==> src/rtl/usbdev_wb_arbiter_pkg.sv <==
// rtl/usbdev_wb_arbiter_pkg.sv - shared Wishbone bus widths, arbiter state encoding and watchdog sizing
package usbdev_wb_arbiter_pkg;

   localparam int ADR_W_DEF = 14;
   localparam int DAT_W_DEF = 32;
   localparam int SEL_W_DEF = 4;

   typedef enum logic [1:0] {
      ST_IDLE  = 2'd0,
      ST_OWN0  = 2'd1,
      ST_OWN1  = 2'd2,
      ST_ABORT = 2'd3
   } arb_state_e;

   // A disabled watchdog (TIMEOUT=0) still gets a 1-bit counter so the vector stays legal.
   function automatic int wdog_width(input int timeout);
      return (timeout < 1) ? 1 : $clog2(timeout + 1);
   endfunction

endpackage

==> src/rtl/usbdev_wb_arbiter_watchdog.sv <==
// rtl/usbdev_wb_arbiter_watchdog.sv - saturating stall counter that flags a strobe left unacknowledged for TIMEOUT cycles
module usbdev_wb_arbiter_watchdog
   import usbdev_wb_arbiter_pkg::*;
#(
   parameter int TIMEOUT = 255
) (
   input  logic clk,
   input  logic reset,
   input  logic stb,
   input  logic ack,
   output logic expire
);

   localparam int W = wdog_width(TIMEOUT);
   localparam logic [W-1:0] WDOG_MAX = '1;
   localparam logic [W-1:0] WDOG_TMO = W'(TIMEOUT);

   logic [W-1:0] wdog_q;
   logic [W-1:0] wdog_d;

   always_comb begin
      wdog_d = wdog_q;
      if (ack || !stb) begin
         wdog_d = '0;
      end else if (wdog_q != WDOG_MAX) begin
         wdog_d = wdog_q + 1'b1;
      end
   end

   always_ff @(posedge clk) begin
      if (reset) begin
         wdog_q <= '0;
      end else begin
         wdog_q <= wdog_d;
      end
   end

   // An ACK landing on the limit cycle completes the beat instead of aborting it.
   assign expire = (TIMEOUT != 0) && stb && !ack && (wdog_q == WDOG_TMO);

endmodule

==> src/rtl/usbdev_wb_arbiter.sv <==
// rtl/usbdev_wb_arbiter.sv - two-master classic Wishbone arbiter with CYC lock, round-robin and stall abort
module usbdev_wb_arbiter
   import usbdev_wb_arbiter_pkg::*;
#(
   parameter int ADR_W      = ADR_W_DEF,
   parameter int DAT_W      = DAT_W_DEF,
   parameter int SEL_W      = SEL_W_DEF,
   parameter int TIMEOUT    = 255,
   parameter int FIXED_PRIO = 0
) (
   input  logic             ctrlCd_clk,
   input  logic             ctrlCd_reset,
   input  logic             m0_CYC,
   input  logic             m0_STB,
   input  logic             m0_WE,
   input  logic [ADR_W-1:0] m0_ADR,
   input  logic [SEL_W-1:0] m0_SEL,
   input  logic [DAT_W-1:0] m0_DAT_MOSI,
   output logic [DAT_W-1:0] m0_DAT_MISO,
   output logic             m0_ACK,
   output logic             m0_ERR,
   input  logic             m1_CYC,
   input  logic             m1_STB,
   input  logic             m1_WE,
   input  logic [ADR_W-1:0] m1_ADR,
   input  logic [SEL_W-1:0] m1_SEL,
   input  logic [DAT_W-1:0] m1_DAT_MOSI,
   output logic [DAT_W-1:0] m1_DAT_MISO,
   output logic             m1_ACK,
   output logic             m1_ERR,
   output logic             s_CYC,
   output logic             s_STB,
   output logic             s_WE,
   output logic [ADR_W-1:0] s_ADR,
   output logic [SEL_W-1:0] s_SEL,
   output logic [DAT_W-1:0] s_DAT_MOSI,
   input  logic [DAT_W-1:0] s_DAT_MISO,
   input  logic             s_ACK,
   output logic [1:0]       grant
);

   arb_state_e state_q, state_d;
   logic       last_q, last_d;
   logic       owner_q, owner_d;
   logic       err_first_q, err_first_d;
   logic       wdog_expire;

   usbdev_wb_arbiter_watchdog #(.TIMEOUT(TIMEOUT)) u_wdog (
      .clk    (ctrlCd_clk),
      .reset  (ctrlCd_reset),
      .stb    (s_STB),
      .ack    (s_ACK),
      .expire (wdog_expire)
   );

   always_comb begin
      state_d     = state_q;
      last_d      = last_q;
      owner_d     = owner_q;
      err_first_d = 1'b0;
      case (state_q)
         ST_IDLE: begin
            if (m0_CYC && m1_CYC) begin
               state_d = ((FIXED_PRIO != 0) || last_q) ? ST_OWN0 : ST_OWN1;
            end else if (m0_CYC) begin
               state_d = ST_OWN0;
            end else if (m1_CYC) begin
               state_d = ST_OWN1;
            end
         end
         ST_OWN0: begin
            if (!m0_CYC) begin
               state_d = ST_IDLE;
               last_d  = 1'b0;
            end else if (wdog_expire) begin
               state_d     = ST_ABORT;
               owner_d     = 1'b0;
               err_first_d = 1'b1;
            end
         end
         ST_OWN1: begin
            if (!m1_CYC) begin
               state_d = ST_IDLE;
               last_d  = 1'b1;
            end else if (wdog_expire) begin
               state_d     = ST_ABORT;
               owner_d     = 1'b1;
               err_first_d = 1'b1;
            end
         end
         ST_ABORT: begin
            if (!(owner_q ? m1_CYC : m0_CYC)) begin
               state_d = ST_IDLE;
               last_d  = owner_q;
            end
         end
         default: state_d = ST_IDLE;
      endcase
   end

   always_ff @(posedge ctrlCd_clk) begin
      if (ctrlCd_reset) begin
         state_q     <= ST_IDLE;
         last_q      <= 1'b1;
         owner_q     <= 1'b0;
         err_first_q <= 1'b0;
      end else begin
         state_q     <= state_d;
         last_q      <= last_d;
         owner_q     <= owner_d;
         err_first_q <= err_first_d;
      end
   end

   // Reset also silences the bus in the cycle it is sampled, so an in-flight beat never terminates.
   always_comb begin
      s_CYC       = 1'b0;
      s_STB       = 1'b0;
      s_WE        = 1'b0;
      s_ADR       = '0;
      s_SEL       = '0;
      s_DAT_MOSI  = '0;
      m0_ACK      = 1'b0;
      m0_ERR      = 1'b0;
      m0_DAT_MISO = '0;
      m1_ACK      = 1'b0;
      m1_ERR      = 1'b0;
      m1_DAT_MISO = '0;
      grant       = 2'b00;
      if (!ctrlCd_reset) begin
         case (state_q)
            ST_OWN0: begin
               s_CYC       = m0_CYC;
               s_STB       = m0_STB;
               s_WE        = m0_WE;
               s_ADR       = m0_ADR;
               s_SEL       = m0_SEL;
               s_DAT_MOSI  = m0_DAT_MOSI;
               m0_ACK      = s_ACK && m0_CYC;
               m0_DAT_MISO = s_DAT_MISO;
               grant       = 2'b01;
            end
            ST_OWN1: begin
               s_CYC       = m1_CYC;
               s_STB       = m1_STB;
               s_WE        = m1_WE;
               s_ADR       = m1_ADR;
               s_SEL       = m1_SEL;
               s_DAT_MOSI  = m1_DAT_MOSI;
               m1_ACK      = s_ACK && m1_CYC;
               m1_DAT_MISO = s_DAT_MISO;
               grant       = 2'b10;
            end
            ST_ABORT: begin
               m0_ERR = err_first_q && !owner_q;
               m1_ERR = err_first_q && owner_q;
               grant  = owner_q ? 2'b10 : 2'b01;
            end
            default: ;
         endcase
      end
   end

endmodule

==> config.mk <==
export PLATFORM = asap7
export DESIGN_NAME = usbdev_wb_arbiter
export DESIGN_NICKNAME = d
export VERILOG_FILES = /design/src/rtl/usbdev_wb_arbiter_pkg.sv /design/src/rtl/usbdev_wb_arbiter_watchdog.sv /design/src/rtl/usbdev_wb_arbiter.sv
export SDC_FILE = /design/constraint.sdc
export NUM_CORES = 1
export LEC_CHECK = 0
export BUFFER_PORTS_ARGS = -buffer_cell BUFx2_ASAP7_75t_R
export CORE_ASPECT_RATIO = 1.4
export CORE_MARGIN = 2.5
export CORE_UTILIZATION = 37
export CORNER = TC
export DETAILED_ROUTE_END_ITERATION = 7
export GPL_TIMING_DRIVEN = 0
export PLACE_DENSITY = 0.83
export SLEW_MARGIN = 10
export SYNTH_ARGS = -nofsm -noshare
export SYNTH_HDL_FRONTEND = slang
export SYNTH_SLANG_ARGS = --single-unit
==> constraint.sdc <==
# times in ps, capacitances in fF
create_clock -name ctrlCd_clk -period 280 [get_ports ctrlCd_clk]
set_input_delay 28 -clock ctrlCd_clk [delete_from_list [all_inputs] [get_ports ctrlCd_clk]]
set_output_delay 28 -clock ctrlCd_clk [all_outputs]
set_load 1 [all_outputs]
; ---- Word-level counts from Yosys, hierarchy flattened
; Index checks and enable logic that the tools add are counted.
[totals]
out_inout_bits = 123
inputBits = 141
ff_bits = 13
[op_classes]
reduce_logical = 18
mux = 50
add_sub_neg = 1
eq_ne = 13
[op_table]
columns = op, count
row1 = $mux 32, 5
row2 = $pmux 32 s2, 1
row3 = $pmux 14 s2, 1
row4 = $mux 1, 22
row5 = $mux 2, 10
row6 = $mux 14, 1
row7 = $ne 2x2->1 const B, 5
row8 = $pmux 1 s2, 5
row9 = $add 8x1->8 const B, 1
row10 = $eq 8x8->1 const B, 1
row11 = $ne 8x8->1 const B, 1
row12 = $pmux 2 s4, 1
row13 = $pmux 4 s2, 1
row14 = $logic_and 1x1->1, 7
row15 = $pmux 2 s3, 1
row16 = $reduce_and 5->1, 1
row17 = $eq 2x2->1 const B, 2
row18 = $mux 4, 1
row19 = $ne 2x1->1 const B, 2
row20 = $ne 4x4->1 const B, 1
row21 = $reduce_and 4->1, 1
row22 = $logic_not 1->1, 3
row23 = $pmux 1 s3, 1
row24 = $reduce_bool 3->1, 1
row25 = 6 further kinds, 6

; ---- Logic depth before layout (Yosys ltp)
; Gate-level depths: netlist of run 1.
[depth]
depth_word = 8
mapped_depth = 7
depth_no_buf = 5

; ---- By module
; Synthesis of run 1 repeated with hierarchy kept, for this count alone.
[unflattened]
hier_cells = 283
area_unflattened_um2 = 30.822
[modules_own_cells]
columns = module, instances, area_per_inst_um2, cells_per_inst, seq_area_each_um2
row1 = usbdev_wb_arbiter, 1, 25.355, 241, 1.458
row2 = usbdev_wb_arbiter_watchdog, 1, 5.468, 42, 2.333

; ---- Worst setup path after synthesis of run 1
; No wires, ideal clock.
[synth_timing]
kind = register -> output
from = register state_q[0]
to = output s_ADR[0]
required_ps = 252.0
setup_slack_ps = 49.0
t_arrival_ps = 203.0
path_stages_with_launch = 8
path_buffers = 3
path_cell_list = DFFHQNx1 BUFx6f INVx4 AND2x2 BUFx3 BUFx2 AO22x1 AND2x2
[synth_via]
elab_chain_cells = 3
word_cells_on_any_way = 4
[synth_lines]
columns = element, line
row1 = "start, declared", usbdev_wb_arbiter.sv:42  ; arb_state_e state_q, state_d;
row2 = "start signal, assigned", usbdev_wb_arbiter.sv:108  ; state_q <= state_d;
row3 = $eq 2x2->1 / $eq 2x1->1 (equally long branches), usbdev_wb_arbiter.sv:131  ; case (state_q)
row4 = $pmux 14 s2 (*), usbdev_wb_arbiter.sv:131
row5 = $mux 14 (*), usbdev_wb_arbiter.sv:130  ; if (!ctrlCd_reset) begin
row6 = "end, declared", usbdev_wb_arbiter.sv:34  ; output logic [ADR_W-1:0] s_ADR,
; Mark *: on every way between the ends. The rest lies on a longest branch, timed or not.

; ---- Worst setup path after layout of run 1
[layout_timing]
from = register state_q[0]
to = output s_ADR[4]
; Same word-level chain as after synthesis.

==> results of run 1 <==
==> power groups by stage <==
| stage | Clock (uW) | Sequential, uW | Combinational (uW) |
|---|---|---|---|
| after detailed placement | 0 | 60.1 | 170 |
| after global placement | 0 | 60.0 | 168 |
| after floorplan | 0 | 60.0 | 94.7 |
| after global routing | 34.9 | 57.8 | 223 |
| final | 32.6 | 57.7 | 216 |
| after CTS | 32.6 | 57.7 | 201 |
==> cell usage after synthesis <==
cell type	count	area share (%)
BUFx2	30	7.3
OAI21x1	3	1.2
OR4x1	1	0.34
AO22x1	51	22
NAND2x1	5	1.5
DFFHQNx1	13	13
INVx1	6	0.87
INVx3	1	0.24
AND3x1	73	21
OR3x1	3	0.87
OR5x1	2	0.77
NOR2x1	5	1.5
XNOR2x2	1	0.53
AOI22x1	1	0.48
AO21x1	5	1.5
INVx4	1	0.29
AND2x2	58	17
OA21x2	10	3.4
AND4x1	2	0.68
INVx2	1	0.19
OR2x2	1	0.29
OR4x2	2	0.77
XOR2x1	1	0.58
XOR2x2	1	0.53
BUFx3	2	0.58
OA211x2	4	1.5
BUFx6f	3	1.5
==> worst register-to-register path, stage delays in order (launching register included) <==
cell	delay (ps)
DFFHQNx1	56
BUFx6f	24
INVx5	8
BUFx3	15
BUFx3	21
AND4x1	34
OA21x2	28
BUFx6f	22
AND2x2	20
OA21x2	20
==> sequential cells by signal (all words and copies together) (netlist names) <==
register / count
state_q: 2
u_wdog.wdog_q: 8
owner_q: 1
last_q: 1
err_first_q: 1
==> cell type report <==
type | instances | area [sq um] | share of cell area [%]
plain buffers | 35 | 4.45 | 7.87
well taps | 76 | 2.22 | 3.92
repair buffers | 277 | 21.5 | 38.0
flip-flops and latches | 13 | 3.79 | 6.71
multi-input cells | 229 | 23.7 | 42.0
clock buffers | 4 | 0.292 | 0.516
inverters | 9 | 0.539 | 0.955
==> metal layers <==
layer | part of all wire [%] | vias up | routed length (microns)
M1 | - | 1596 | -
M2 | 27 | 2141 | 553
M5 | 10 | 0 | 207
M7 | 0 | - | 0
M6 | 0 | 0 | 0
M4 | 22 | 140 | 454
M3 | 41 | 501 | 843
==> worst paths after layout <==
check	to	from	cells past startpoint
worst min-delay path	last_q$_SDFFE_PP1P_	m1_CYC	3
worst max register to register	state_q[1]$_SDFFE_PP0P_	state_q[1]$_SDFFE_PP0P_	9
worst min register to register	last_q$_SDFFE_PP1P_	last_q$_SDFFE_PP1P_	1
worst max-delay path	s_ADR[4]	state_q[0]$_SDFFE_PP0P_	8
==> placed cells by master, fill, tap and decap left out, types with 2 or more instances in the layout <==
cell	instances
AND2x2	55
AND2x4	3
AND3x1	72
AND4x1	2
AO21x1	5
AO22x1	25
AO22x2	26
BUFx12f	7
BUFx2	246
BUFx3	47
BUFx6f	16
DFFHQNx1	13
INVx1	6
NAND2x1	5
NOR2x1	5
OA211x2	4
OA21x2	10
OAI21x1	3
OR3x1	3
OR4x2	2
OR5x1	2
==> per-stage QoR <==
stage	hold slack (ps)	setup slack [ps]	total power, uW	setup TNS, ps	utilization [%]
after floorplan	43.2	49.0	155	0	-
after global placement	53.7	13.1	228	0	66.4
after detailed placement	54.3	11.5	230	0	66.4
after CTS	20.7	-3.29	291	-38.4	71.2
after global routing	21.7	-16.6	316	-892	72.8
final	21.7	-8.45	306	-147	72.8
==> logic make-up (layout without fill, tap and decap cells) <==
family | Yosys count | in the layout | synth area share, %
AND/OR/NAND/NOR | 152 | 152 | 44.7
AO/OA/AOI/OAI | 74 | 74 | 30.2
buffers and inverters | 44 | 325 | 10.9
flip-flops | 13 | 13 | 12.6
XOR/XNOR | 3 | 3 | 1.64
==> timing repair <==
item                       4_1_cts  5_1_grt
pin swaps                       18       11
setup buffers                    4        1
gates resized for setup        106       34
cloned                           7        2
setup endpoints to repair      111      111
==> run metrics, run 1 <==
post-route cell area=56.5 sq um; Root Driver=BUFx2; yosys warns=1; Clock power frac=10.7%; Hold Crit Class=primary input to register; Worst path most repeated cell=BUFx6f; Antenna Cells=0; vias in the first global route=3,885; hold buffers post-CTS=0; Worst path slowest cell=DFFHQNx1; Max IR drop VDD=1530 uV; syn avg cell area=0.105 sq um; Die W=12.6 microns; part of the Yosys area used for sequential elements=12.6%; fill count=394; largest fanout on the critical path=7; critical path startpoint category=register; Logic pwr share=70.5%; Final min period=288 ps; FF+latch count, synth=13; R2R Setup Slk=24 ps; status=finished, violations left; Slew Limit Fails=0; Die ar.=198 sq um; grt total ovfl=0; failing checks=setup timing; arrival time worst endpoint=260 ps; slowest stage delay, CP=57 ps; Cells after Synth=286; setup ws final=-8.45 ps; Initial Util=38.9%; Finished Layout Cells=643; CP Capture Type=primary output; Top-Level Pins=264; total number of vias=4,378; Crit Path Category=register to primary output; gr busiest metal=M3; H-tree depth=1; cells along the critical path=BUFx6f -> INVx6 -> AND2x4 -> BUFx12f -> BUFx6f -> AO22x2 -> AND2x2 -> BUFx3; RSZ-0062 raised after global routing=yes; first-pass GRT wire length=2710 microns; fmax=3470 MHz; Critical Path RT=252 ps; Leak=0.0665 uW; largest net degree at the start of global routing=11; placed cells=625; Fin. Hold Viols=0; max cap viols=0; # port buffers=263; die height=15.7 microns; Switching Power=106 uW; endpoints failing setup=52; Tcrit/Tclk final=103%; Mapped Area=30.1 sq um; WL/cell=3.20 microns; CTS Buf Count=3; starting DRC count in detailed routing=87; clock buffer depth=2; share of cells above drive strength 1=74.6%; routability congestion estimate=0.621; Synthesized Nets=427; DR vias/cell=6.81; Sink Count=13; Buf/Inv on CP=5; Rows=38; DRC violations left=0; GRT M2 Usage=17.7%; switching part of the total=34.8%; core region area=77.6 sq um; Distinct cells, synth=27; Final HPWL DP=1710 microns; global routing usage on M4=11.5%; PwrDens=5420 mW/mm^2; all-layer global routing usage=11.2%; ANT nets after route=0; Pre-Repair DR Iteration Count=3; Worst-Margin Slew=47.3 ps; Layout Nets=709; clk_skew=3.30 ps; Clock Latency Late Sink=42 ps; Worst path top cell family by delay=buffers and inverters; Reg clk slew, reported paths=25 ps; final WL=2060 microns; sequential share of power=18.9%; P&R area growth vs syn=87.5%; M3 usage=20.5%; CTS tree=done; relative slew slack=85.2%; Int Pwr=199 uW; post-place instance area=51.5 sq um
No activity file was read; power rests on OpenSTA's default activity.
==> inputs of run 2 (changes only) <==
Settings changed: ABC_AREA set to 1.
==> run metrics, run 2 <==
status=finished, violations left (unchanged); failing checks=setup timing (unchanged); post-route cell area=54.4 sq um (was 56.5 sq um); Distinct cells, synth=25 (was 27); hold buffers post-CTS=0 (unchanged); Cells after Synth=288 (was 286); Most flops, register=u_wdog.wdog_q (unchanged); routed length on M3=740 microns (was 843 microns); commonest non-fill, non-tap cells in the layout=263 x BUFx2, 68 x AND3x1, 55 x AND2x2 (was 246 x BUFx2, 72 x AND3x1, 55 x AND2x2); Mapped Area=30.6 sq um (was 30.1 sq um); Root Driver=BUFx2 (unchanged); Final HPWL DP=1630 microns (was 1710 microns); relative slew slack=83.3% (was 85.2%); Layout Nets=705 (was 709); Top-Level Pins=264 (unchanged); total number of vias=4,093 (was 4,378); DRC violations left=0 (unchanged); # port buffers=262 (was 263); most common cell after layout, fill and taps aside=BUFx2 (unchanged); Reg clk slew, reported paths=25 ps (about the same); Rows=39 (was 38); PwrDens=9220 mW/mm^2 (was 5420 mW/mm^2); clock buffer depth=2 (unchanged); storage element area=3.82 sq um (was 3.79 sq um); most frequent cells after synthesis=69 x AND3x1, 55 x AND2x2, 51 x AO22x1 (was 73 x AND3x1, 58 x AND2x2, 51 x AO22x1); WL/cell=2.84 microns (was 3.20 microns); CTS Buf Count=3 (unchanged); max cap viols=0 (unchanged); Fin. Hold Viols=0 (unchanged); grt total ovfl=0 (unchanged); FF+latch count, synth=13 (unchanged); first-pass GRT wire length=2520 microns (was 2710 microns); setup ws final=-9.87 ps (was -8.45 ps); Final min period=290 ps (was 288 ps); Max IR drop VDD=2550 uV (was 1530 uV); Die ar.=200 sq um (was 198 sq um); clk_skew=3.69 ps (was 3.30 ps); top_reg_cell synth=DFFHQNx1 (unchanged); largest fanout on the critical path=10 (was 7); endpoints failing setup=69 (was 52); all-layer global routing usage=10.3% (was 11.2%); ANT nets after route=0 (unchanged); max FFs per register=8 (unchanged); critical path startpoint category=register (unchanged); final design utilization=67.9% (was 72.8%); part of the Yosys area used for sequential elements=12.4% (was 12.6%); Tcrit/Tclk final=104% (was 103%); area of the multi-input gates=23.9 sq um (was 23.7 sq um); Worst-Margin Slew=53.5 ps (was 47.3 ps); routability congestion estimate=0.584 (was 0.621); P&R area growth vs syn=78.0% (was 87.5%); Sink Count=13 (unchanged); CP Capture Type=primary output (unchanged); Slew Limit Fails=0 (unchanged); starting DRC count in detailed routing=97 (was 87); Hold Crit Class=primary input to register (unchanged); Critical Path RT=252 ps (about the same); die height=15.8 microns (was 15.7 microns); ranking of synthesized cells by area=AO22x1 22%, AND3x1 20%, AND2x2 16% (was AO22x1 22%, AND3x1 21%, AND2x2 17%); Leak=0.0578 uW (was 0.0665 uW); Die W=12.7 microns (was 12.6 microns); Initial Util=38.1% (was 38.9%); core region area=80.2 sq um (was 77.6 sq um); Async SR Flop Fraction=0% (unchanged); Antenna Cells=0 (unchanged); arrival time worst endpoint=262 ps (was 260 ps); final WL=1820 microns (was 2060 microns); top cell type's share of synthesized area=21.9% (was 22.2%); syn avg cell area=0.106 sq um (was 0.105 sq um); Synth area leader=AO22x1 (unchanged); largest net degree at the start of global routing=11 (unchanged); placed cells=628 (was 625); Clock Latency Late Sink=42 ps (about the same); most frequent cell after synthesis=AND3x1 (unchanged); vias in the first global route=3,775 (was 3,885); fmax=3450 MHz (was 3470 MHz); Crit Path Category=register to primary output (unchanged); Pre-Repair DR Iteration Count=2 (was 3); DR vias/cell=6.39 (was 6.81); Largest regs=u_wdog.wdog_q: 8 flops, state_q: 2 flops (unchanged); WL M4=355 microns (was 454 microns); post-place instance area=51.9 sq um (was 51.5 sq um); share of cells above drive strength 1=69.1% (was 74.6%); Synthesized Nets=429 (was 427); Finished Layout Cells=641 (was 643); fill count=456 (was 394); Max Used Layer=M5 (unchanged); CTS tree=done (unchanged); WL M2=514 microns (was 553 microns); H-tree depth=1 (unchanged); RSZ-0062 raised after global routing=yes (unchanged); yosys warns=1 (unchanged)
## run 2: what timing repair did
action	4_1_cts	5_1_grt
pin swaps	2	1
resized for setup	56	3
setup buffers	7	0
setup endpoints to repair	115	112
cloned	2	0
## run 2: where the power goes
part,internal (uW),total [uW],switching [uW]
clock,14.5,32.1,17.6
combinational,223,401,178
sequential,63.3,69.2,5.89
## run 2: cell type report
class	instances	area share [%]
Tap cell	78	4.18
Buffer	32	5.60
Multi-Input combinational cell	227	43.9
Inverter	16	1.45
Sequential cell	13	7.02
Clock buffer	4	0.536
Timing Repair Buffer	271	37.3
## run 2: stage by stage
step	total power [uW]	worst slack, ps	setup TNS (ps)	hold slack (ps)
finish	502	-9.87	-395	4.17
global route	524	-17.3	-1174	3.72
CTS	498	-9.08	-281	4.63
detailed placement	423	-16.2	-316	52.0
global placement	419	-13.9	-244	52.3
floorplan	292	25.9	0	50.2
## run 2: worst paths after layout
path | slack, ps | from | to | depth (start not counted)
setup / recovery | -10 | state_q[1]$_SDFFE_PP0P_ | s_DAT_MOSI[15] | 7
hold / removal | 4 | ctrlCd_reset | state_q[0]$_SDFFE_PP0P_ | 2
setup reg to reg | 24 | state_q[0]$_SDFFE_PP0P_ | state_q[0]$_SDFFE_PP0P_ | 10
hold reg to reg | 52 | last_q$_SDFFE_PP1P_ | last_q$_SDFFE_PP1P_ | 1
## run 2: metal layers
metal	vias to the layer above	global-route usage, %
M7	-	0
M6	0	0
M5	0	6.02
M4	133	8.85
M3	424	19.0
M2	1962	17.1
M1	1574	-
## run 2: cells by family (layout without fill, tap and decap cells)
| logic type | Yosys count | after routing | synth area share [%] |
|---|---|---|---|
| buf+inv | 48 | 323 | 10.2 |
| flops | 13 | 13 | 12.4 |
| compound gates | 75 | 75 | 30.6 |
| simple gates | 147 | 147 | 44.2 |
| xor+xnor | 5 | 5 | 2.62 |
## run 2: critical path: stages (launching register included)
cell and delay (ps):
DFFHQNx2 79, INVx4 15, NOR2x2 14, BUFx6f 22
BUFx6f 20, AO22x1 27, AND2x2 20, BUFx2 19
==> inputs of run 3 (changes only) <==
Settings changed: CELL_PAD_IN_SITES_DETAIL_PLACEMENT set to 0, CELL_PAD_IN_SITES_GLOBAL_PLACEMENT set to 1, CORE_UTILIZATION 37 to 24, PLACE_DENSITY 0.83 to unset, PLACE_DENSITY_LB_ADDON set to 0.1.
==> run metrics, run 3 (synthesized netlist as in run 2, its figures left out) <==
Crit Path Category=register to primary output (unchanged); endpoints failing setup=89 (was 69); DR vias/cell=6.02 (was 6.39); total number of vias=4,041 (was 4,093); Tcrit/Tclk final=108% (was 104%); CTS Buf Count=3 (unchanged); Hold Crit Class=primary input to register (unchanged); starting DRC count in detailed routing=85 (was 97); setup ws final=-22.6 ps (was -9.87 ps); max FFs per register=8 (unchanged); failing checks=setup timing (unchanged); fill count=750 (was 456); Die W=14.5 microns (was 12.7 microns); H-tree depth=1 (unchanged); Sink Count=13 (unchanged); Final min period=303 ps (was 290 ps); Most flops, register=u_wdog.wdog_q (unchanged); status=finished, violations left (unchanged); switching part of the total=37.8% (was 40.1%); P&R area growth vs syn=88.1% (was 78.0%); ANT nets after route=0 (unchanged); Largest regs=u_wdog.wdog_q: 8 flops, state_q: 2 flops (unchanged); DRC violations left=0 (unchanged); Root Driver=BUFx4 (was BUFx2); largest net degree at the start of global routing=11 (unchanged); Max IR drop VDD=2620 uV (was 2550 uV); Finished Layout Cells=671 (was 641); Die ar.=267 sq um (was 200 sq um); sequential share of power=12.2% (was 13.8%); fmax=3310 MHz (was 3450 MHz); largest fanout on the critical path=7 (was 10); Leak=0.0643 uW (was 0.0578 uW); routability congestion estimate=0.559 (was 0.584); Worst-Margin Slew=53.1 ps (was 53.5 ps); Pre-Repair DR Iteration Count=2 (unchanged); Final HPWL DP=1610 microns (was 1630 microns); Slew Limit Fails=0 (unchanged); Reg clk slew, reported paths=19 ps (was 25 ps); Top-Level Pins=264 (unchanged); relative slew slack=83.4% (was 83.3%); first-pass GRT wire length=2520 microns (unchanged); Antenna Cells=0 (unchanged); max cap viols=0 (unchanged); clk_skew=2.55 ps (was 3.69 ps); placed cells=646 (was 628); arrival time worst endpoint=275 ps (was 262 ps); WL/cell=2.75 microns (was 2.84 microns); routed length on M3=734 microns (was 740 microns); grt total ovfl=0 (unchanged); RSZ-0062 raised after global routing=yes (unchanged); all-layer global routing usage=7.72% (was 10.3%); final WL=1850 microns (was 1820 microns); Switching Power=213 uW (was 201 uW); vias in the first global route=3,877 (was 3,775); Clock power frac=7.4% (was 6.4%); CTS tree=done (unchanged); clock buffer depth=2 (unchanged); Critical Path RT=252 ps (about the same); Int Pwr=351 uW (was 301 uW); commonest non-fill, non-tap cells in the layout=234 x BUFx2, 68 x AND3x1, 61 x BUFx3 (was 263 x BUFx2, 68 x AND3x1, 55 x AND2x2); Logic pwr share=80.4% (was 79.8%); # port buffers=262 (unchanged); hold slack final=14.5 ps (was 4.17 ps); Initial Util=25.0% (was 38.1%); critical path startpoint category=register (unchanged); PwrDens=9800 mW/mm^2 (was 9220 mW/mm^2); WL M2=554 microns (was 514 microns); setup TNS=-1460 ps (was -395 ps); CP Capture Type=primary output (unchanged); share of cells above drive strength 1=73.0% (was 69.1%); Layout Nets=717 (was 705); Rows=48 (was 39); Fin. Hold Viols=0 (unchanged); Clock Latency Late Sink=49 ps (was 42 ps); core region area=122 sq um (was 80.2 sq um); die height=18.4 microns (was 15.8 microns); most common cell after layout, fill and taps aside=BUFx2 (unchanged); WL M4=288 microns (was 355 microns)
[run 3: changes by cell type in the layout (fill, tap and decap cells not counted), sizes merged]
cell and delta:
BUF +12
[run 3: worst paths after layout]
check	from	cells after the start	slack (ps)	to
setup / recovery	state_q[1]$_SDFFE_PP0P_	7	-23	s_SEL[1]
hold / removal	ctrlCd_reset	3	15	state_q[0]$_SDFFE_PP0P_
setup reg to reg	state_q[1]$_SDFFE_PP0P_	11	13	state_q[0]$_SDFFE_PP0P_
hold reg to reg	last_q$_SDFFE_PP1P_	1	52	last_q$_SDFFE_PP1P_
[run 3: power by group through the flow]
stage / registers [uW] / clock network, uW / logic (uW)
floorplan: 72.0 / 0 / 220
global placement: 73.1 / 0 / 352
detailed placement: 73.1 / 0 / 353
CTS: 68.6 / 41.5 / 409
global route: 68.9 / 43.7 / 477
finish: 68.6 / 41.6 / 453
[run 3: routing by layer]
| metal | part of all wire (%) | track usage (%) |
|---|---|---|
| M7 | 0.054 | 0 |
| M2 | 30 | 12.9 |
| M6 | 0 | 0 |
| M5 | 15 | 6.33 |
| M4 | 16 | 5.63 |
| M3 | 40 | 13.6 |
[run 3: layout make-up]
class	count	area, sq um	area share, %
clock buffer	4	0.379	0.659
sequential	13	3.82	6.64
tap	96	2.80	4.87
multi-input combinational	227	24.2	42.1
buffer	32	3.28	5.70
inverter	16	0.816	1.42
timing repair buffer	283	22.2	38.6
[run 3: critical path: stages (launching register included)]
cell	delay, ps
DFFHQNx2	72
BUFx6f	26
NOR2x2	18
BUFx6f	26
BUFx6f	20
AO22x1	21
AND2x2	20
BUFx3	17
[run 3: repair_timing]
action                     in CTS  in global routing
setup buffers                   8                  6
hold buffers                    1                  0
resized for setup              64                 66
setup endpoints to repair     117                118
hold endpoints to repair        2                  0
gates cloned                    4                  2
pin swaps                       1                  2
[run 3: stage by stage]
step / util (%) / worst slack (ps) / power (uW) / area, sq um
6_report: 47.0 / -22.6 / 563 / 57.5
3_3_place_gp: 42.8 / -31.3 / 425 / 52.5
5_1_grt: 47.0 / -32.0 / 589 / 57.5
4_1_cts: 45.2 / -25.4 / 519 / 55.4
2_1_floorplan: - / 25.9 / 292 / 30.6
3_5_place_dp: 42.8 / -31.2 / 426 / 52.5
